--- src/rtl/ssemi_adc_decimator_cfg_loader_pkg.sv ---
// Shared types and constants for the decimator configuration loader.
// The optional checksum (macro SSEMI_CFG_LOADER_CHECKSUM_EN) lives in the top.
package ssemi_adc_decimator_cfg_pkg;

    localparam int DEF_TABLE_DEPTH    = 16;
    localparam int DEF_TIMEOUT_CYCLES = 1024;
    localparam int DEF_CFG_ADDR_WIDTH = 8;
    localparam int DEF_CFG_DATA_WIDTH = 32;

    typedef enum logic [2:0] {
        ST_IDLE,
        ST_FETCH,
        ST_ISSUE,
        ST_DONE,
        ST_ERROR
    } state_t;

    typedef logic [1:0] err_t;

    localparam err_t ERR_NONE    = 2'd0;
    localparam err_t ERR_TIMEOUT = 2'd1;
    localparam err_t ERR_BAD_LEN = 2'd2;
    localparam err_t ERR_ABORT   = 2'd3;

endpackage

--- src/rtl/ssemi_adc_decimator_cfg_loader_if.sv ---
// Valid/ready configuration port towards the decimator (address + data).
interface ssemi_adc_decimator_cfg_loader_if
    import ssemi_adc_decimator_cfg_pkg::*;
#(
    parameter int AW = DEF_CFG_ADDR_WIDTH,
    parameter int DW = DEF_CFG_DATA_WIDTH
);
    logic          valid;
    logic [AW-1:0] addr;
    logic [DW-1:0] data;
    logic          ready;

    modport master (output valid, addr, data, input ready);
    modport slave  (input valid, addr, data, output ready);
endinterface

--- src/rtl/ssemi_cfg_table.sv ---
// Entry table: DEPTH rows of (addr, data), synchronous write, registered read.
// The read register only updates when i_re is high so the issued entry holds
// still while the handshake is pending.
module ssemi_cfg_table
    import ssemi_adc_decimator_cfg_pkg::*;
#(
    parameter int DEPTH = DEF_TABLE_DEPTH,
    parameter int AW    = DEF_CFG_ADDR_WIDTH,
    parameter int DW    = DEF_CFG_DATA_WIDTH,
    localparam int IW   = $clog2(DEPTH)
)(
    input  logic          i_clk,
    input  logic          i_rst_n,
    input  logic          i_we,
    input  logic [IW-1:0] i_wr_idx,
    input  logic [AW-1:0] i_wr_addr,
    input  logic [DW-1:0] i_wr_data,
    input  logic          i_re,
    input  logic [IW-1:0] i_rd_idx,
    output logic [AW-1:0] o_rd_addr,
    output logic [DW-1:0] o_rd_data
);
    logic [AW-1:0]    addr_mem [DEPTH];
    logic [DW-1:0]    data_mem [DEPTH];
    logic [DEPTH-1:0] row_we;

    generate
        for (genvar gi = 0; gi < DEPTH; gi++) begin : g_row_we
            assign row_we[gi] = i_we && (i_wr_idx == IW'(gi));
        end
    endgenerate

    // Row storage: cleared on reset, written when the row is selected
    always_ff @(posedge i_clk or negedge i_rst_n) begin
        if (!i_rst_n) begin
            for (int i = 0; i < DEPTH; i++) begin
                addr_mem[i] <= '0;
                data_mem[i] <= '0;
            end
        end else begin
            for (int i = 0; i < DEPTH; i++) begin
                if (row_we[i]) begin
                    addr_mem[i] <= i_wr_addr;
                    data_mem[i] <= i_wr_data;
                end
            end
        end
    end

    // Registered read port, updated only on request
    always_ff @(posedge i_clk or negedge i_rst_n) begin
        if (!i_rst_n) begin
            o_rd_addr <= '0;
            o_rd_data <= '0;
        end else if (i_re) begin
            o_rd_addr <= addr_mem[i_rd_idx];
            o_rd_data <= data_mem[i_rd_idx];
        end
    end

endmodule

--- src/rtl/ssemi_adc_decimator_cfg_loader.sv ---
// Configuration loader: issues a pre-loaded (addr, data) table over the
// decimator config handshake with timeout, abort and progress reporting.
// Optional running checksum of accepted data: SSEMI_CFG_LOADER_CHECKSUM_EN.
module ssemi_adc_decimator_cfg_loader
    import ssemi_adc_decimator_cfg_pkg::*;
#(
    parameter int TABLE_DEPTH    = DEF_TABLE_DEPTH,
    parameter int TIMEOUT_CYCLES = DEF_TIMEOUT_CYCLES,
    parameter int CFG_ADDR_WIDTH = DEF_CFG_ADDR_WIDTH,
    parameter int CFG_DATA_WIDTH = DEF_CFG_DATA_WIDTH,
    localparam int IW            = $clog2(TABLE_DEPTH)
)(
    input  logic                      i_clk,
    input  logic                      i_rst_n,
    input  logic                      i_tbl_we,
    input  logic [IW-1:0]             i_tbl_idx,
    input  logic [CFG_ADDR_WIDTH-1:0] i_tbl_addr,
    input  logic [CFG_DATA_WIDTH-1:0] i_tbl_data,
    input  logic [IW:0]               i_num_entries,
    input  logic                      i_start,
    input  logic                      i_abort,
    ssemi_adc_decimator_cfg_loader_if.master cfg,
    output logic                      o_busy,
    output logic                      o_done,
    output logic                      o_error,
    output logic [1:0]                o_error_type,
    output logic [IW:0]               o_progress,
    output logic [CFG_DATA_WIDTH-1:0] o_checksum
);
    localparam int              TW        = $clog2(TIMEOUT_CYCLES) + 1;
    localparam logic [IW:0]     DEPTH_LIM = (IW+1)'(TABLE_DEPTH);
    localparam logic [TW-1:0]   TMO_LAST  = TW'(TIMEOUT_CYCLES - 1);

    state_t                    state_reg;
    logic [IW-1:0]             idx_reg;
    logic [IW:0]               num_reg;
    logic [IW:0]               progress_reg;
    logic [TW-1:0]             tmo_cnt_reg;
    logic                      valid_reg;
    logic                      busy_reg;
    logic                      done_reg;
    logic                      error_reg;
    err_t                      err_type_reg;
    logic [CFG_ADDR_WIDTH-1:0] tbl_rd_addr;
    logic [CFG_DATA_WIDTH-1:0] tbl_rd_data;
    logic                      accept;
    logic                      start_ok;

    assign accept   = valid_reg && cfg.ready;
    assign start_ok = (state_reg == ST_IDLE) && i_start;

    // Writes are only honoured while idle; the fetch reads one cycle after
    // start, so a write issued alongside start is already visible.
    ssemi_cfg_table #(
        .DEPTH (TABLE_DEPTH),
        .AW    (CFG_ADDR_WIDTH),
        .DW    (CFG_DATA_WIDTH)
    ) u_table (
        .i_clk     (i_clk),
        .i_rst_n   (i_rst_n),
        .i_we      (i_tbl_we && !busy_reg),
        .i_wr_idx  (i_tbl_idx),
        .i_wr_addr (i_tbl_addr),
        .i_wr_data (i_tbl_data),
        .i_re      (state_reg == ST_FETCH),
        .i_rd_idx  (idx_reg),
        .o_rd_addr (tbl_rd_addr),
        .o_rd_data (tbl_rd_data)
    );

    // Sequencer: start checks, fetch/issue loop, timeout, abort, status
    always_ff @(posedge i_clk or negedge i_rst_n) begin
        if (!i_rst_n) begin
            state_reg    <= ST_IDLE;
            idx_reg      <= '0;
            num_reg      <= '0;
            progress_reg <= '0;
            tmo_cnt_reg  <= '0;
            valid_reg    <= 1'b0;
            busy_reg     <= 1'b0;
            done_reg     <= 1'b0;
            error_reg    <= 1'b0;
            err_type_reg <= ERR_NONE;
        end else begin
            done_reg <= 1'b0;
            case (state_reg)
                ST_IDLE: begin
                    if (i_start) begin
                        error_reg    <= 1'b0;
                        err_type_reg <= ERR_NONE;
                        progress_reg <= '0;
                        idx_reg      <= '0;
                        num_reg      <= i_num_entries;
                        busy_reg     <= 1'b1;
                        if (i_num_entries == '0) begin
                            state_reg <= ST_DONE;
                            done_reg  <= 1'b1;
                        end else if (i_num_entries > DEPTH_LIM) begin
                            state_reg    <= ST_ERROR;
                            error_reg    <= 1'b1;
                            err_type_reg <= ERR_BAD_LEN;
                        end else begin
                            state_reg <= ST_FETCH;
                        end
                    end
                end
                ST_FETCH: begin
                    if (i_abort) begin
                        state_reg    <= ST_ERROR;
                        error_reg    <= 1'b1;
                        err_type_reg <= ERR_ABORT;
                    end else begin
                        valid_reg   <= 1'b1;
                        tmo_cnt_reg <= '0;
                        state_reg   <= ST_ISSUE;
                    end
                end
                ST_ISSUE: begin
                    // An accepted transfer counts even if abort arrives with it
                    if (accept) begin
                        progress_reg <= progress_reg + 1'b1;
                        idx_reg      <= idx_reg + 1'b1;
                        valid_reg    <= 1'b0;
                    end
                    if (i_abort) begin
                        valid_reg    <= 1'b0;
                        state_reg    <= ST_ERROR;
                        error_reg    <= 1'b1;
                        err_type_reg <= ERR_ABORT;
                    end else if (accept) begin
                        if (progress_reg + 1'b1 == num_reg) begin
                            state_reg <= ST_DONE;
                            done_reg  <= 1'b1;
                        end else begin
                            state_reg <= ST_FETCH;
                        end
                    end else if (tmo_cnt_reg == TMO_LAST) begin
                        valid_reg    <= 1'b0;
                        state_reg    <= ST_ERROR;
                        error_reg    <= 1'b1;
                        err_type_reg <= ERR_TIMEOUT;
                    end else begin
                        tmo_cnt_reg <= tmo_cnt_reg + 1'b1;
                    end
                end
                ST_DONE: begin
                    busy_reg  <= 1'b0;
                    state_reg <= ST_IDLE;
                end
                ST_ERROR: begin
                    busy_reg  <= 1'b0;
                    state_reg <= ST_IDLE;
                end
                default: begin
                    busy_reg  <= 1'b0;
                    valid_reg <= 1'b0;
                    state_reg <= ST_IDLE;
                end
            endcase
        end
    end

`ifdef SSEMI_CFG_LOADER_CHECKSUM_EN
    logic [CFG_DATA_WIDTH-1:0] checksum_reg;

    // Wrapping sum of accepted data, restarted by each accepted start
    always_ff @(posedge i_clk or negedge i_rst_n) begin
        if (!i_rst_n) begin
            checksum_reg <= '0;
        end else if (start_ok) begin
            checksum_reg <= '0;
        end else if (accept) begin
            checksum_reg <= checksum_reg + tbl_rd_data;
        end
    end

    assign o_checksum = checksum_reg;
`else
    logic unused_start_ok;
    assign unused_start_ok = start_ok;
    assign o_checksum      = '0;
`endif

    assign cfg.valid    = valid_reg;
    assign cfg.addr     = tbl_rd_addr;
    assign cfg.data     = tbl_rd_data;
    assign o_busy       = busy_reg;
    assign o_done       = done_reg;
    assign o_error      = error_reg;
    assign o_error_type = err_type_reg;
    assign o_progress   = progress_reg;

endmodule

--- src/flat_wrapper.sv ---
// flat-port wrapper written by rule: the top's interface ports become plain ports
module ssemi_adc_decimator_cfg_loader_flat import ssemi_adc_decimator_cfg_pkg::*;
#(
    parameter int TABLE_DEPTH    = DEF_TABLE_DEPTH,
    parameter int TIMEOUT_CYCLES = DEF_TIMEOUT_CYCLES,
    parameter int CFG_ADDR_WIDTH = DEF_CFG_ADDR_WIDTH,
    parameter int CFG_DATA_WIDTH = DEF_CFG_DATA_WIDTH,
    localparam int IW            = $clog2(TABLE_DEPTH)
)
  (i_clk, i_rst_n, i_tbl_we, i_tbl_idx, i_tbl_addr, i_tbl_data, i_num_entries, i_start, i_abort, o_busy, o_done, o_error, o_error_type, o_progress, o_checksum, cfg_valid, cfg_addr, cfg_data, cfg_ready);
  ssemi_adc_decimator_cfg_loader_if #(.AW((8)), .DW((32))) cfg_i ();
  input  logic i_clk;
  input  logic i_rst_n;
  input  logic i_tbl_we;
  input  logic [IW-1:0] i_tbl_idx;
  input  logic [CFG_ADDR_WIDTH-1:0] i_tbl_addr;
  input  logic [CFG_DATA_WIDTH-1:0] i_tbl_data;
  input  logic [IW:0] i_num_entries;
  input  logic i_start;
  input  logic i_abort;
  output logic o_busy;
  output logic o_done;
  output logic o_error;
  output logic [1:0] o_error_type;
  output logic [IW:0] o_progress;
  output logic [CFG_DATA_WIDTH-1:0] o_checksum;
  output wire logic [$bits(cfg_i.valid)-1:0] cfg_valid;
  output wire logic [$bits(cfg_i.addr)-1:0] cfg_addr;
  output wire logic [$bits(cfg_i.data)-1:0] cfg_data;
  input wire logic [$bits(cfg_i.ready)-1:0] cfg_ready;
  assign cfg_valid = cfg_i.valid;
  assign cfg_addr = cfg_i.addr;
  assign cfg_data = cfg_i.data;
  assign cfg_i.ready = cfg_ready;
  ssemi_adc_decimator_cfg_loader #(.TABLE_DEPTH(TABLE_DEPTH), .TIMEOUT_CYCLES(TIMEOUT_CYCLES), .CFG_ADDR_WIDTH(CFG_ADDR_WIDTH), .CFG_DATA_WIDTH(CFG_DATA_WIDTH)) u_core (.i_clk(i_clk), .i_rst_n(i_rst_n), .i_tbl_we(i_tbl_we), .i_tbl_idx(i_tbl_idx), .i_tbl_addr(i_tbl_addr), .i_tbl_data(i_tbl_data), .i_num_entries(i_num_entries), .i_start(i_start), .i_abort(i_abort), .cfg(cfg_i), .o_busy(o_busy), .o_done(o_done), .o_error(o_error), .o_error_type(o_error_type), .o_progress(o_progress), .o_checksum(o_checksum));
endmodule
--- config.mk ---
export PLATFORM = ihp-sg13g2
export DESIGN_NAME = ssemi_adc_decimator_cfg_loader_flat
export DESIGN_NICKNAME = d
export VERILOG_FILES = /design/src/rtl/ssemi_adc_decimator_cfg_loader_pkg.sv /design/src/rtl/ssemi_adc_decimator_cfg_loader_if.sv /design/src/rtl/ssemi_cfg_table.sv /design/src/rtl/ssemi_adc_decimator_cfg_loader.sv /design/src/flat_wrapper.sv
export SDC_FILE = /design/constraint.sdc
export NUM_CORES = 1
export LEC_CHECK = 0
export ABC_AREA = 1
export BUFFER_PORTS_ARGS = -buffer_cell sg13g2_buf_1
export CORE_ASPECT_RATIO = 1.75
export CORE_MARGIN = 22
export CORE_UTILIZATION = 65
export DETAILED_ROUTE_END_ITERATION = 10
export PLACE_DENSITY = 0.88
export SLEW_MARGIN = 10
export SYNTH_ARGS = -nofsm -noshare
export SYNTH_HDL_FRONTEND = slang
export SYNTH_SLANG_ARGS = --single-unit
--- constraint.sdc ---
create_clock -name i_clk -period 2.5 [get_ports i_clk]
set_clock_uncertainty 0.15 [all_clocks]
set_input_delay 0.125 -clock i_clk [delete_from_list [all_inputs] [get_ports i_clk]]
set_output_delay 0.125 -clock i_clk [all_outputs]
set_load 0.005 [all_outputs]
* After elaboration in Yosys (flattened, before gate mapping)
Index checks and enable logic that the tools add are counted.
** Operators by class
- Add/sub/neg operators :: 3
- Magnitude comparators :: 2
- Equality and inequality tests :: 31
- Mux-type cells :: 56
- Bitwise logic cells :: 3
- Reduce and logical (&&, ||, !) cells :: 34
** Operator list (count)
- $bmux W32 S4 :: 1
- $mux W32 :: 2
- $mux W11 :: 4
- $bmux W8 S4 :: 1
- $eq A4 B4 Y1 const B :: 8
- $pmux W11 S2 :: 1
- $mux W3 :: 7
- $logic_and A1 B1 Y1 :: 18
- $mux W1 :: 18
- $eq A4 B3 Y1 const B :: 4
- $mux W2 :: 8
- $mux W8 :: 2
- $ne A2 B2 Y1 const B :: 6
- $add A11 B1 Y11 const B :: 1
- $eq A11 B10 Y1 const B :: 1
- $mux W5 :: 2
- $pmux W5 S2 :: 1
- $reduce_and A5 Y1 :: 2
- $pmux W3 S3 :: 1
- $eq A4 B2 Y1 const B :: 2
- $mux W4 :: 2
- $pmux W4 S2 :: 1
- $reduce_and A2 Y1 :: 4
- $eq A3 B2 Y1 const B :: 2
- 26 further kinds :: 30
** Word-level totals
- Register bits :: 714
- Bits of input ports :: 55
- Output and inout port bits :: 83
- Logic and storage cells :: 173

* Depth between registers and ports, before layout
Gate-level depths: netlist (run 1).
- Depth in word-level cells :: 6
- Gate-level depth with buffers :: 12

* Cells and area by module
Synthesis (run 1) repeated with hierarchy kept, for this count alone.
** Unflattened totals
- Cells, all modules :: 4164
- Area total of the unflattened synthesis :: 65625.0 um^2
** By module, submodules not included
- ssemi_cfg_table :: instances 1, cells an instance 3925, area each 62243.0 um^2, seq. area each 33312.4 um^2
- ssemi_adc_decimator_cfg_loader :: instances 1, cells an instance 239, area each 3382.0 um^2, seq. area each 1665.6 um^2

* Least setup slack after synthesis (run 1)
Ideal clock, no wire load.
- Path type :: reg2reg
- Start point :: reg u_core.tmo_cnt_reg[0]
- End point :: reg u_core.tmo_cnt_reg[8]
- Library setup time :: 127 ps
- Data arrival time :: 1177 ps
- Required time :: 2223 ps
- Slack :: 1046 ps
- Stages on the path, launching flop included :: 13
- Period minus slack after synthesis :: 1454 ps
- Cell sequence :: dfrbpq_1 -> buf_8 -> nand2_2 -> nor3_2 -> nand4_1 -> buf_4 -> nor3_2 -> nand4_1 -> nand2_2 -> buf_8 -> buf_16 -> nand2_2 -> o21ai_1
** On the way
- Word-level cells in the longest chain between the ends :: 5
** RTL lines
- start, declared :: RTL line ssemi_adc_decimator_cfg_loader.sv:38 : logic [TW-1:0] tmo_cnt_reg;
- start signal, assigned :: RTL line ssemi_adc_decimator_cfg_loader.sv:143 : tmo_cnt_reg <= tmo_cnt_reg + 1'b1;
- $add A11 B1 Y11 :: RTL line ssemi_adc_decimator_cfg_loader.sv:143
- $mux W11 :: RTL line ssemi_adc_decimator_cfg_loader.sv:137 : end else if (tmo_cnt_reg == TMO_LAST) begin
- $mux W11 :: RTL line ssemi_adc_decimator_cfg_loader.sv:130 : end else if (accept) begin
- $mux W11 :: RTL line ssemi_adc_decimator_cfg_loader.sv:125 : if (i_abort) begin
- $pmux W11 S2 :: RTL line ssemi_adc_decimator_cfg_loader.sv:86 : case (state_reg)
Parallel ways exist; a longest one is shown, timed or not. The select of a mux whose other input is x is not followed.
A chain may end at the register's enable or synchronous reset.

* Worst setup path in the final report (run 1)
- Start point :: reg u_core.idx_reg[1]
- End point :: reg u_core.u_table.o_rd_data[23]
** On the way
- Word-level cells in the longest chain between the ends :: 4
** RTL lines
- start, declared :: RTL line ssemi_adc_decimator_cfg_loader.sv:35 : logic [IW-1:0] idx_reg;
- start signal, assigned :: RTL line ssemi_adc_decimator_cfg_loader.sv:122 : idx_reg <= idx_reg + 1'b1;
- $not A4 Y5 (not written as such) :: RTL line ssemi_cfg_table.sv:57 : o_rd_data <= data_mem[i_rd_idx];
- $bmux W32 S4 :: RTL line ssemi_cfg_table.sv:57
- $mux W32 (not written as such) (2 in series) :: RTL line ssemi_cfg_table.sv:57
- end signal, assigned :: RTL line ssemi_cfg_table.sv:57
- end, declared :: RTL line ssemi_cfg_table.sv:21 : output logic [DW-1:0] o_rd_data
Every way passes these cells. The select of a mux whose other input is x is not followed.

==> results.sh, run 1 <==
export IMPL_powerDensity_nw_per_um2=596
export IMPL_place_area_um2=62600
export IMPL_setup_viol=0
export IMPL_synthTopCellsByCount="nand2_1 (781), o21ai_1 (748), dfrbpq_1 (714)"
export IMPL_routed_wl_um=146000
export IMPL_grtUsageTotal_pct=15.5
export IMPL_fin_crit_ns=2.15
export IMPL_worst_path_max_fanout=8
export IMPL_violations="max-fanout violations"
export IMPL_grt_pass1_wl_um=218000
export IMPL_cts_resized=0
export IMPL_reg_top3="u_core.u_table.data_mem x512, u_core.u_table.addr_mem x128, u_core.u_table.o_rd_data x32"
export IMPL_power_leakage_nw=1960
export IMPL_synth_simple_area_share_pct=19.5
export IMPL_synth_compound_area_share_pct=16.0
export IMPL_cts_tree="built"
export IMPL_synth_distinct_cells=28
export IMPL_cp_cell_sequence="inv_1 -> nor2_1 -> buf_1 -> buf_1 -> a22oi_1 -> o21ai_1 -> a21o_1 -> a21oi_1 -> a21oi_1"
export IMPL_synth_xor_area_share_pct=0.219
export IMPL_postCtsSetupRepairBufs=0
export IMPL_ir_drop_v=0.0181
export IMPL_firstDrtPassIters=5
export IMPL_crit_type="flip-flop to flip-flop"
export IMPL_synth_most_common_cell="nand2_1"
export IMPL_muxShareOfSynthArea_pct=0
export IMPL_cts_max_level=4
export IMPL_largest_reg_flops=512
export IMPL_netlist_top_cells_area="dfrbpq_1 (59%), o21ai_1 (11%), nand2_1 (9.5%), nand3_1 (4.6%), nand2b_1 (3.8%)"
export IMPL_rsz0062_at_grt="no"
export IMPL_postRouteAntennaNets=0
export IMPL_clk_pin_slew_ns=0.02
export IMPL_holdBufCountCts=47
export IMPL_nNetsFinal=4251
export IMPL_place_congestion=0.517
export IMPL_slew_headroom_pct=79.0
export IMPL_grt_max_degree=17
export IMPL_drive_above_1_share_pct=4.40
export IMPL_slew_viol_final=0
export IMPL_core_um2=90700
export IMPL_netlist_area_um2=59600
export IMPL_grt_overflow=0
export IMPL_setup_worst_path_end_class="flip-flop"
export IMPL_final_cell_area_um2=68500
export IMPL_pin_count=138
export IMPL_vias=31300
export IMPL_diodes=0
export IMPL_ys_seq_area_share_pct=58.6
export IMPL_top_register="u_core.u_table.data_mem"
export IMPL_initial_core_util_pct=65.8
export IMPL_synth_seq_cells=714
export IMPL_synth_flop_cell="dfrbpq_1"
export IMPL_netlist_area_leader_share_pct=58.6
export IMPL_drv_fanout=1
export IMPL_worst_ep_arrival_time_ns=2.19
export IMPL_critPathBufInv=3
export IMPL_area_delta_synth_final_pct=14.8
export IMPL_clock_latency_ns=0.34
export IMPL_fp_row_count=105
export IMPL_wl_per_cell_um=34.7
export IMPL_fmax_mhz=465
export IMPL_cts_max_path_buffers=3
export IMPL_fin_tns_setup_ns=0
export IMPL_post_route_drc_count=0
export IMPL_die_h_um=445
export IMPL_fin_worst_hold_slack_ns=0.0424
export IMPL_total_power_mw=40.8
export IMPL_cts_root_buf="buf_16"
export IMPL_syn_area_per_cell_um2=16.4
export IMPL_cpLargestDelayFamily="buffers and inverters"
export IMPL_drt_initial_drc_count=3276
export IMPL_finalCritPeriodShare_pct=85.9
export IMPL_hold_path_class="input pin to flip-flop"
export IMPL_cts_made_buffers=107
export IMPL_outcome="finished with violations"
export IMPL_yosys_warnings=1
export IMPL_die_area_um2=121000
export IMPL_clock_sinks=714
export IMPL_synth_comb_area_leader="simple AND/OR/NAND/NOR gates"
export IMPL_grt_pass1_vias=28800
export IMPL_cp_required_ns=2.54
export IMPL_die_width_um=273
export IMPL_timing_final_hold_violations=0
export IMPL_drv_cap=0
export IMPL_netlist_instances=3637
export IMPL_fillers=3376
export IMPL_portBuffers=105
export IMPL_crit_path_start_kind="flip-flop"
export IMPL_antenna_found_initial=0
export IMPL_crit_path_max_incr_delay_ns=0.35
export IMPL_tightest_slew_ns=0.528
export IMPL_crit_slowest_cell="nor2_1"
export IMPL_hpwl_um=101000
export IMPL_taps=0
export IMPL_via_per_inst=7.46
export IMPL_yosysTopAreaCell="dfrbpq_1"
-- tightest hold or removal path, cell delays in order --
cell and delay [ns]:
buf_1 0.12, inv_1 0.16, o21ai_1 0.09
-- where the power goes --
part,internal [mW],switching [mW],total (mW)
Sequential,21.8,1.80,23.6
Clock,6.61,3.43,10.0
Combinational,2.96,4.20,7.16
Total,31.4,9.43,40.8
-- routing by layer --
layer	track usage, %	routed length [um]
Metal5	0	207
Metal2	41.0	70800
Metal4	3.30	19900
Metal3	20.1	55000
-- cell families (layout without fill, tap and decap cells) --
kind of cell	after synthesis	after routing
flip-flops	714	714
AO/OA/AOI/OAI	1015	1015
AND/OR/NAND/NOR	1449	1449
XOR/XNOR	9	9
other	1	32
buffers and inverters	449	982
-- worst paths after layout --
| kind | startpoint | slack [ns] | endpoint | cells after the start |
|---|---|---|---|---|
| worst min register to register | u_core.u_table.addr_mem[54] | 0.14 | u_core.u_table.addr_mem[54] | 2 |
| min in group asynchronous | i_rst_n | 0.35 | u_core.u_table.data_mem[230] | 2 |
| max in group asynchronous | i_rst_n | 1.05 | u_core.u_table.o_rd_data[7] | 6 |
| worst max-delay path | u_core.idx_reg[1] | 0.35 | u_core.u_table.o_rd_data[23] | 9 |
| worst min-delay path | i_tbl_data[18] | 0.04 | u_core.u_table.data_mem[434] | 3 |
| worst max register to register | u_core.idx_reg[1] | 0.35 | u_core.u_table.o_rd_data[23] | 9 |
-- metrics by stage --
stage / cells / utilization, % / setup WS (ns)
floorplan: 3668 / - / 1.05
global placement: 4040 / 69.0 / 0.542
detailed placement: 4040 / 69.0 / 0.466
CTS: 4201 / 75.5 / 0.386
global route: 4201 / 75.5 / 0.242
finish: 4201 / 75.5 / 0.352
-- layout by cell type, fill, tap and decap left out --
cell type	count
nand2_1	781
o21ai_1	748
dfrbpq_1	714
buf_1	671
nand3_1	305
nand2b_1	252
a21oi_1	154
buf_16	114
inv_1	90
nor2_1	71
a22oi_1	54
dlygate4sd3_1	47
buf_2	47
tielo	32
a21o_1	30
a221oi_1	29
nor2b_1	9
and2_1	8
buf_4	7
xor2_1	6
nor3_1	5
nand2_2	5
nor3_2	4
nor4_1	4
buf_8	4
nand4_1	3
xnor2_1	3
inv_2	2
or2_2	2
-- layout make-up --
cell class | instances | area, um^2 | area share [%]
inverter | 92 | 504 | 0.736
clock buffer | 114 | 5170 | 7.55
timing repair buffer | 776 | 6260 | 9.14
tie | 32 | 232 | 0.339
multi-input combinational | 2473 | 21400 | 31.2
sequential | 714 | 35000 | 51.1
Note: power is estimated with default switching activity, not from simulation.
==> run 2, diff against run 1 <==
--- a/config.mk
+++ b/config.mk
@@ -9,9 +9,9 @@
 export BUFFER_PORTS_ARGS = -buffer_cell sg13g2_buf_1
 export CORE_ASPECT_RATIO = 1.75
 export CORE_MARGIN = 22
-export CORE_UTILIZATION = 65
+export CORE_UTILIZATION = 55
 export DETAILED_ROUTE_END_ITERATION = 10
-export PLACE_DENSITY = 0.88
+export PLACE_DENSITY = 0.75
 export SLEW_MARGIN = 10
 export SYNTH_ARGS = -nofsm -noshare
 export SYNTH_HDL_FRONTEND = slang
==> results.sh, run 2 (synthesis gave the netlist of run 1 again) <==
export IMPL_routed_wl_um=134000
export IMPL_dp_cells=4046
export IMPL_reg_top3="u_core.u_table.data_mem x512, u_core.u_table.addr_mem x128, u_core.u_table.o_rd_data x32"
export IMPL_setup_worst_path_end_class="flip-flop"
export IMPL_layout_common_cells="nand2_1 (781), o21ai_1 (748), dfrbpq_1 (714)"
export IMPL_cts_max_path_buffers=3
export IMPL_fp_row_count=115
export IMPL_cts_max_level=4
export IMPL_grt_overflow=0
export IMPL_fin_worst_hold_slack_ns=-0.00170
export IMPL_antenna_found_initial=2
export IMPL_grt_pass1_vias=27800
export IMPL_ir_drop_v=0.0128
export IMPL_finalCritPeriodShare_pct=87.7
export IMPL_firstDrtPassIters=5
export IMPL_grt_pass1_wl_um=203000
export IMPL_total_power_mw=40.2
export IMPL_dr_wl_metal4_um=10100
export IMPL_portBuffers=105
export IMPL_path_common_cell="buf_1"
export IMPL_crit_path_start_kind="flip-flop"
export IMPL_cp_required_ns=2.55
export IMPL_setup_ws_ns=0.307
export IMPL_power_leakage_nw=2920
export IMPL_powerDensity_nw_per_um2=586
export IMPL_crit_type="flip-flop to flip-flop"
export IMPL_fmax_mhz=456
export IMPL_fin_tns_setup_ns=0
export IMPL_worst_ep_arrival_time_ns=2.24
export IMPL_slew_viol_final=0
export IMPL_cts_root_buf="buf_16"
export IMPL_drv_cap=0
export IMPL_postRouteAntennaNets=0
export IMPL_top_layer="Metal5"
export IMPL_vias=29100
export IMPL_die_h_um=480
export IMPL_via_per_inst=6.92
export IMPL_rsz0062_at_grt="no"
export IMPL_core_um2=108000
export IMPL_layout_commonest_cell="nand2_1"
export IMPL_place_congestion=0.519
export IMPL_cp_cell_sequence="nor3_1 -> nand3_1 -> buf_1 -> buf_1 -> o21ai_1"
export IMPL_layout_cells_non_filler=4208
export IMPL_die_width_um=293
export IMPL_clock_latency_ns=0.34
export IMPL_timing_final_hold_violations=1
export IMPL_pin_count=138
export IMPL_postCtsSetupRepairBufs=0
export IMPL_outcome="finished with violations"
export IMPL_grt_max_degree=17
export IMPL_die_area_um2=141000
export IMPL_largest_reg_flops=512
export IMPL_wl_per_cell_um=31.9
export IMPL_crit_slowest_cell="nand3_1"
export IMPL_drive_above_1_share_pct=4.64
export IMPL_r2r_slack_ns=0.31
export IMPL_place_ws_ns=0.334
export IMPL_top_register="u_core.u_table.data_mem"
export IMPL_fin_crit_ns=2.19
export IMPL_cts_made_buffers=107
export IMPL_drt_initial_drc_count=2262
export IMPL_taps=0
export IMPL_post_route_drc_count=0
export IMPL_wl_metal2_um=69300
export IMPL_tightest_slew_ns=0.542
export IMPL_clock_sinks=714
export IMPL_crit_path_max_incr_delay_ns=0.58
export IMPL_clk_pin_slew_ns=0.02
export IMPL_grtUsageTotal_pct=12.3
export IMPL_drv_fanout=1
export IMPL_nNetsFinal=4257
export IMPL_cts_tree="built"
export IMPL_worst_path_max_fanout=8
export IMPL_metal3_length_um=54700
export IMPL_initial_core_util_pct=55.2
export IMPL_area_delta_synth_final_pct=15.0
export IMPL_hold_path_class="input pin to flip-flop"
export IMPL_hpwl_um=100000
export IMPL_setup_viol=0
export IMPL_slew_headroom_pct=78.4
export IMPL_violations="negative hold slack, max-fanout violations"
export IMPL_fillers=5298
==> run 2: changes by cell type in the layout (fill, tap and decap cells not counted), sizes merged <==
cell / previous run / this run
antennanp: 0 / 1
buf: 843 / 849
==> run 2: power breakdown <==
group	switching [mW]	internal, mW	total (mW)
Combinational	3.76	2.97	6.74
Clock	3.40	6.61	10.0
Sequential	1.63	21.8	23.5
Total	8.80	31.4	40.2
==> run 2: area by class of cell <==
class	instances	area [um^2]	share of cell area, %
sequential	714	35000	51.0
inverter	92	504	0.735
clock buffer	114	5170	7.54
multi-input combinational	2473	21400	31.1
tie	32	232	0.338
antenna	1	5.44	0.00793
timing repair buffer	782	6370	9.28
==> run 2: per-layer routing <==
| layer | GRT usage [%] | vias to the layer above |
|---|---|---|
| Metal5 | 0 | - |
| Metal4 | 1.04 | 25 |
| Metal3 | 17.7 | 1285 |
| Metal2 | 32.1 | 13900 |
| Metal1 | - | 13900 |
==> run 2: timing repair <==
action / in CTS / in global routing
gates resized for setup: 0 / 0
hold buffers: 46 / 1
setup endpoints to repair: 0 / 0
endpoints found under the hold margin: 196 / 2
==> run 2: critical path, delay by kind of cell, from the launching register on <==
| family | cells | cell delay [ns] |
|---|---|---|
| buf+inv | 2 | 0.55 |
| flops | 1 | 0.26 |
| compound gates | 1 | 0.11 |
| simple gates | 2 | 0.97 |
==> run 2: metrics by stage <==
stage	hold WS [ns]	area, um^2	util (%)
floorplan	0.0720	59900	-
global placement	0.125	62700	58.0
detailed placement	0.128	62700	58.0
CTS	0.00857	68600	63.5
global route	0.0270	68600	63.5
finish	-0.00170	68600	63.5
==> run 2: final timing paths <==
check                                        startpoint                      endpoint  depth (start not counted)
max in group asynchronous                       i_rst_n  u_core.u_table.data_mem[475]                          5
max reg2reg                               u_core.o_busy  u_core.u_table.data_mem[506]                          5
min reg2reg                u_core.u_table.data_mem[214]  u_core.u_table.data_mem[214]                          2
max                                       u_core.o_busy  u_core.u_table.data_mem[506]                          5
min                                      i_tbl_data[18]  u_core.u_table.data_mem[242]                          3
min in group asynchronous                       i_rst_n  u_core.u_table.data_mem[381]                          2
==> run 3, diff against run 2 <==
--- a/config.mk
+++ b/config.mk
@@ -7,7 +7,6 @@
 export LEC_CHECK = 0
 export ABC_AREA = 1
 export BUFFER_PORTS_ARGS = -buffer_cell sg13g2_buf_1
-export CORE_ASPECT_RATIO = 1.75
 export CORE_MARGIN = 22
 export CORE_UTILIZATION = 55
 export DETAILED_ROUTE_END_ITERATION = 10
==> results.sh, run 3 (synthesis gave the netlist of run 1 again) <==
export IMPL_p_switching_mw=8.72
export IMPL_pin_count=138
export IMPL_violations="max-fanout violations"
export IMPL_cts_resized=0
export IMPL_taps=0
export IMPL_firstDrtPassIters=5
export IMPL_outcome="finished with violations"
export IMPL_multi_input_area_um2=21400
export IMPL_diodes=0
export IMPL_die_h_um=373
export IMPL_netSwitchingFraction_pct=21.7
export IMPL_vias=28500
export IMPL_grt_max_degree=17
export IMPL_cts_max_path_buffers=3
export IMPL_crit_type="flip-flop to flip-flop"
export IMPL_reg_top3="u_core.u_table.data_mem x512, u_core.u_table.addr_mem x128, u_core.u_table.o_rd_data x32"
export IMPL_clk_pin_slew_ns=0.02
export IMPL_setup_viol=0
export IMPL_final_cell_area_um2=68700
export IMPL_top_register="u_core.u_table.data_mem"
export IMPL_nNetsFinal=4265
export IMPL_tightest_slew_ns=0.671
export IMPL_drv_cap=0
export IMPL_postRouteAntennaNets=0
export IMPL_power_frac_clock_pct=24.9
export IMPL_ir_drop_v=0.0181
export IMPL_wl_per_cell_um=31.1
export IMPL_worst_ep_arrival_time_ns=2.34
export IMPL_layout_commonest_cell="nand2_1"
export IMPL_worst_path_max_fanout=8
export IMPL_p_int_mw=31.4
export IMPL_drv_fanout=1
export IMPL_p_seq_share_pct=58.5
export IMPL_clock_latency_ns=0.35
export IMPL_fmax_mhz=439
export IMPL_drive_above_1_share_pct=4.51
export IMPL_cp_required_ns=2.56
export IMPL_post_route_util_pct=64.3
export IMPL_antenna_found_initial=0
export IMPL_grt_pass1_vias=28100
export IMPL_area_delta_synth_final_pct=15.2
export IMPL_cts_max_level=4
export IMPL_seqCellArea_um2=35000
export IMPL_combPwrFrac_pct=16.6
export IMPL_initial_core_util_pct=55.8
export IMPL_holdBufCountCts=51
export IMPL_fin_crit_ns=2.28
export IMPL_power_leakage_nw=2860
export IMPL_grtUsageTotal_pct=12.1
export IMPL_largest_reg_flops=512
export IMPL_rsz0062_at_grt="no"
export IMPL_drt_initial_drc_count=1849
export IMPL_crit_path_start_kind="flip-flop"
export IMPL_cts_root_buf="buf_16"
export IMPL_finalCritPeriodShare_pct=91.1
export IMPL_routed_wl_um=131000
export IMPL_place_area_um2=62700
export IMPL_fin_tns_setup_ns=0
export IMPL_slew_headroom_pct=73.2
export IMPL_layout_common_cells="nand2_1 (781), o21ai_1 (748), dfrbpq_1 (714)"
export IMPL_setup_worst_path_end_class="flip-flop"
export IMPL_fp_row_count=86
export IMPL_hpwl_um=95500
export IMPL_via_per_inst=6.76
export IMPL_timing_final_hold_violations=0
export IMPL_post_route_drc_count=0
export IMPL_die_area_um2=139000
export IMPL_postCtsSetupRepairBufs=0
export IMPL_clock_sinks=714
export IMPL_slew_viol_final=0
export IMPL_grt_pass1_wl_um=199000
export IMPL_die_width_um=373
export IMPL_cts_tree="built"
export IMPL_setup_ws_ns=0.223
export IMPL_fillers=5153
export IMPL_place_ws_ns=0.304
export IMPL_hold_path_class="input pin to flip-flop"
export IMPL_fin_worst_hold_slack_ns=0.0991
export IMPL_portBuffers=105
export IMPL_place_congestion=0.493
export IMPL_powerDensity_nw_per_um2=584
export IMPL_core_um2=107000
export IMPL_cts_made_buffers=107
export IMPL_grt_overflow=0
==> run 3: stage by stage <==
step                      power, mW  std cells
after floorplan                27.7       3668
after global placement         29.7       4050
after detailed placement       30.0       4050
after CTS                      40.0       4215
after global routing           41.6       4215
final                          40.1       4215
==> run 3: path summary, 6_finish.rpt <==
path                                                   start  slack [ns]  depth (start not counted)                      endpoint
worst max-delay path                           u_core.o_busy        0.22                          5  u_core.u_table.data_mem[508]
worst min-delay path                            i_tbl_idx[1]         0.1                          5   u_core.u_table.addr_mem[67]
worst max register to register                 u_core.o_busy        0.22                          5  u_core.u_table.data_mem[508]
worst min register to register  u_core.u_table.data_mem[211]        0.13                          2  u_core.u_table.data_mem[211]
max in group asynchronous                            i_rst_n        1.25                          5   u_core.u_table.data_mem[28]
min in group asynchronous                            i_rst_n        0.27                          2   u_core.u_table.addr_mem[97]
==> run 3: per-layer routing <==
| metal | part of all wire, % | vias up | track usage [%] | routed length (um) |
|---|---|---|---|---|
| Metal4 | 4.8 | 15 | 0.189 | 6310 |
| Metal2 | 50 | 13600 | 29.3 | 65300 |
| Metal5 | 0.11 | - | 0 | 147 |
| Metal1 | - | 13900 | - | - |
| Metal3 | 45 | 968 | 19.8 | 59200 |
==> run 3: worst max-delay path, stage by stage, from the launching register on <==
cell	delay, ns
dfrbpq_1	0.28
nor3_1	0.42
nand3_1	0.70
buf_1	0.29
buf_1	0.18
o21ai_1	0.12
==> run 3: power by group through the flow <==
stage | combinational (mW) | clock (mW) | sequential, mW
floorplan | 4.77 | 0 | 22.9
global placement | 6.23 | 0 | 23.5
detailed placement | 6.47 | 0 | 23.5
CTS | 6.60 | 9.99 | 23.4
global route | 7.49 | 10.4 | 23.8
finish | 6.67 | 9.99 | 23.5
==> run 3: area by class of cell <==
type,instances,area share [%]
Inverter,92,0.734
Multi-Input combinational cell,2473,31.1
Tie cell,32,0.338
Sequential cell,714,50.9
Timing Repair Buffer,790,9.39
Clock buffer,114,7.53
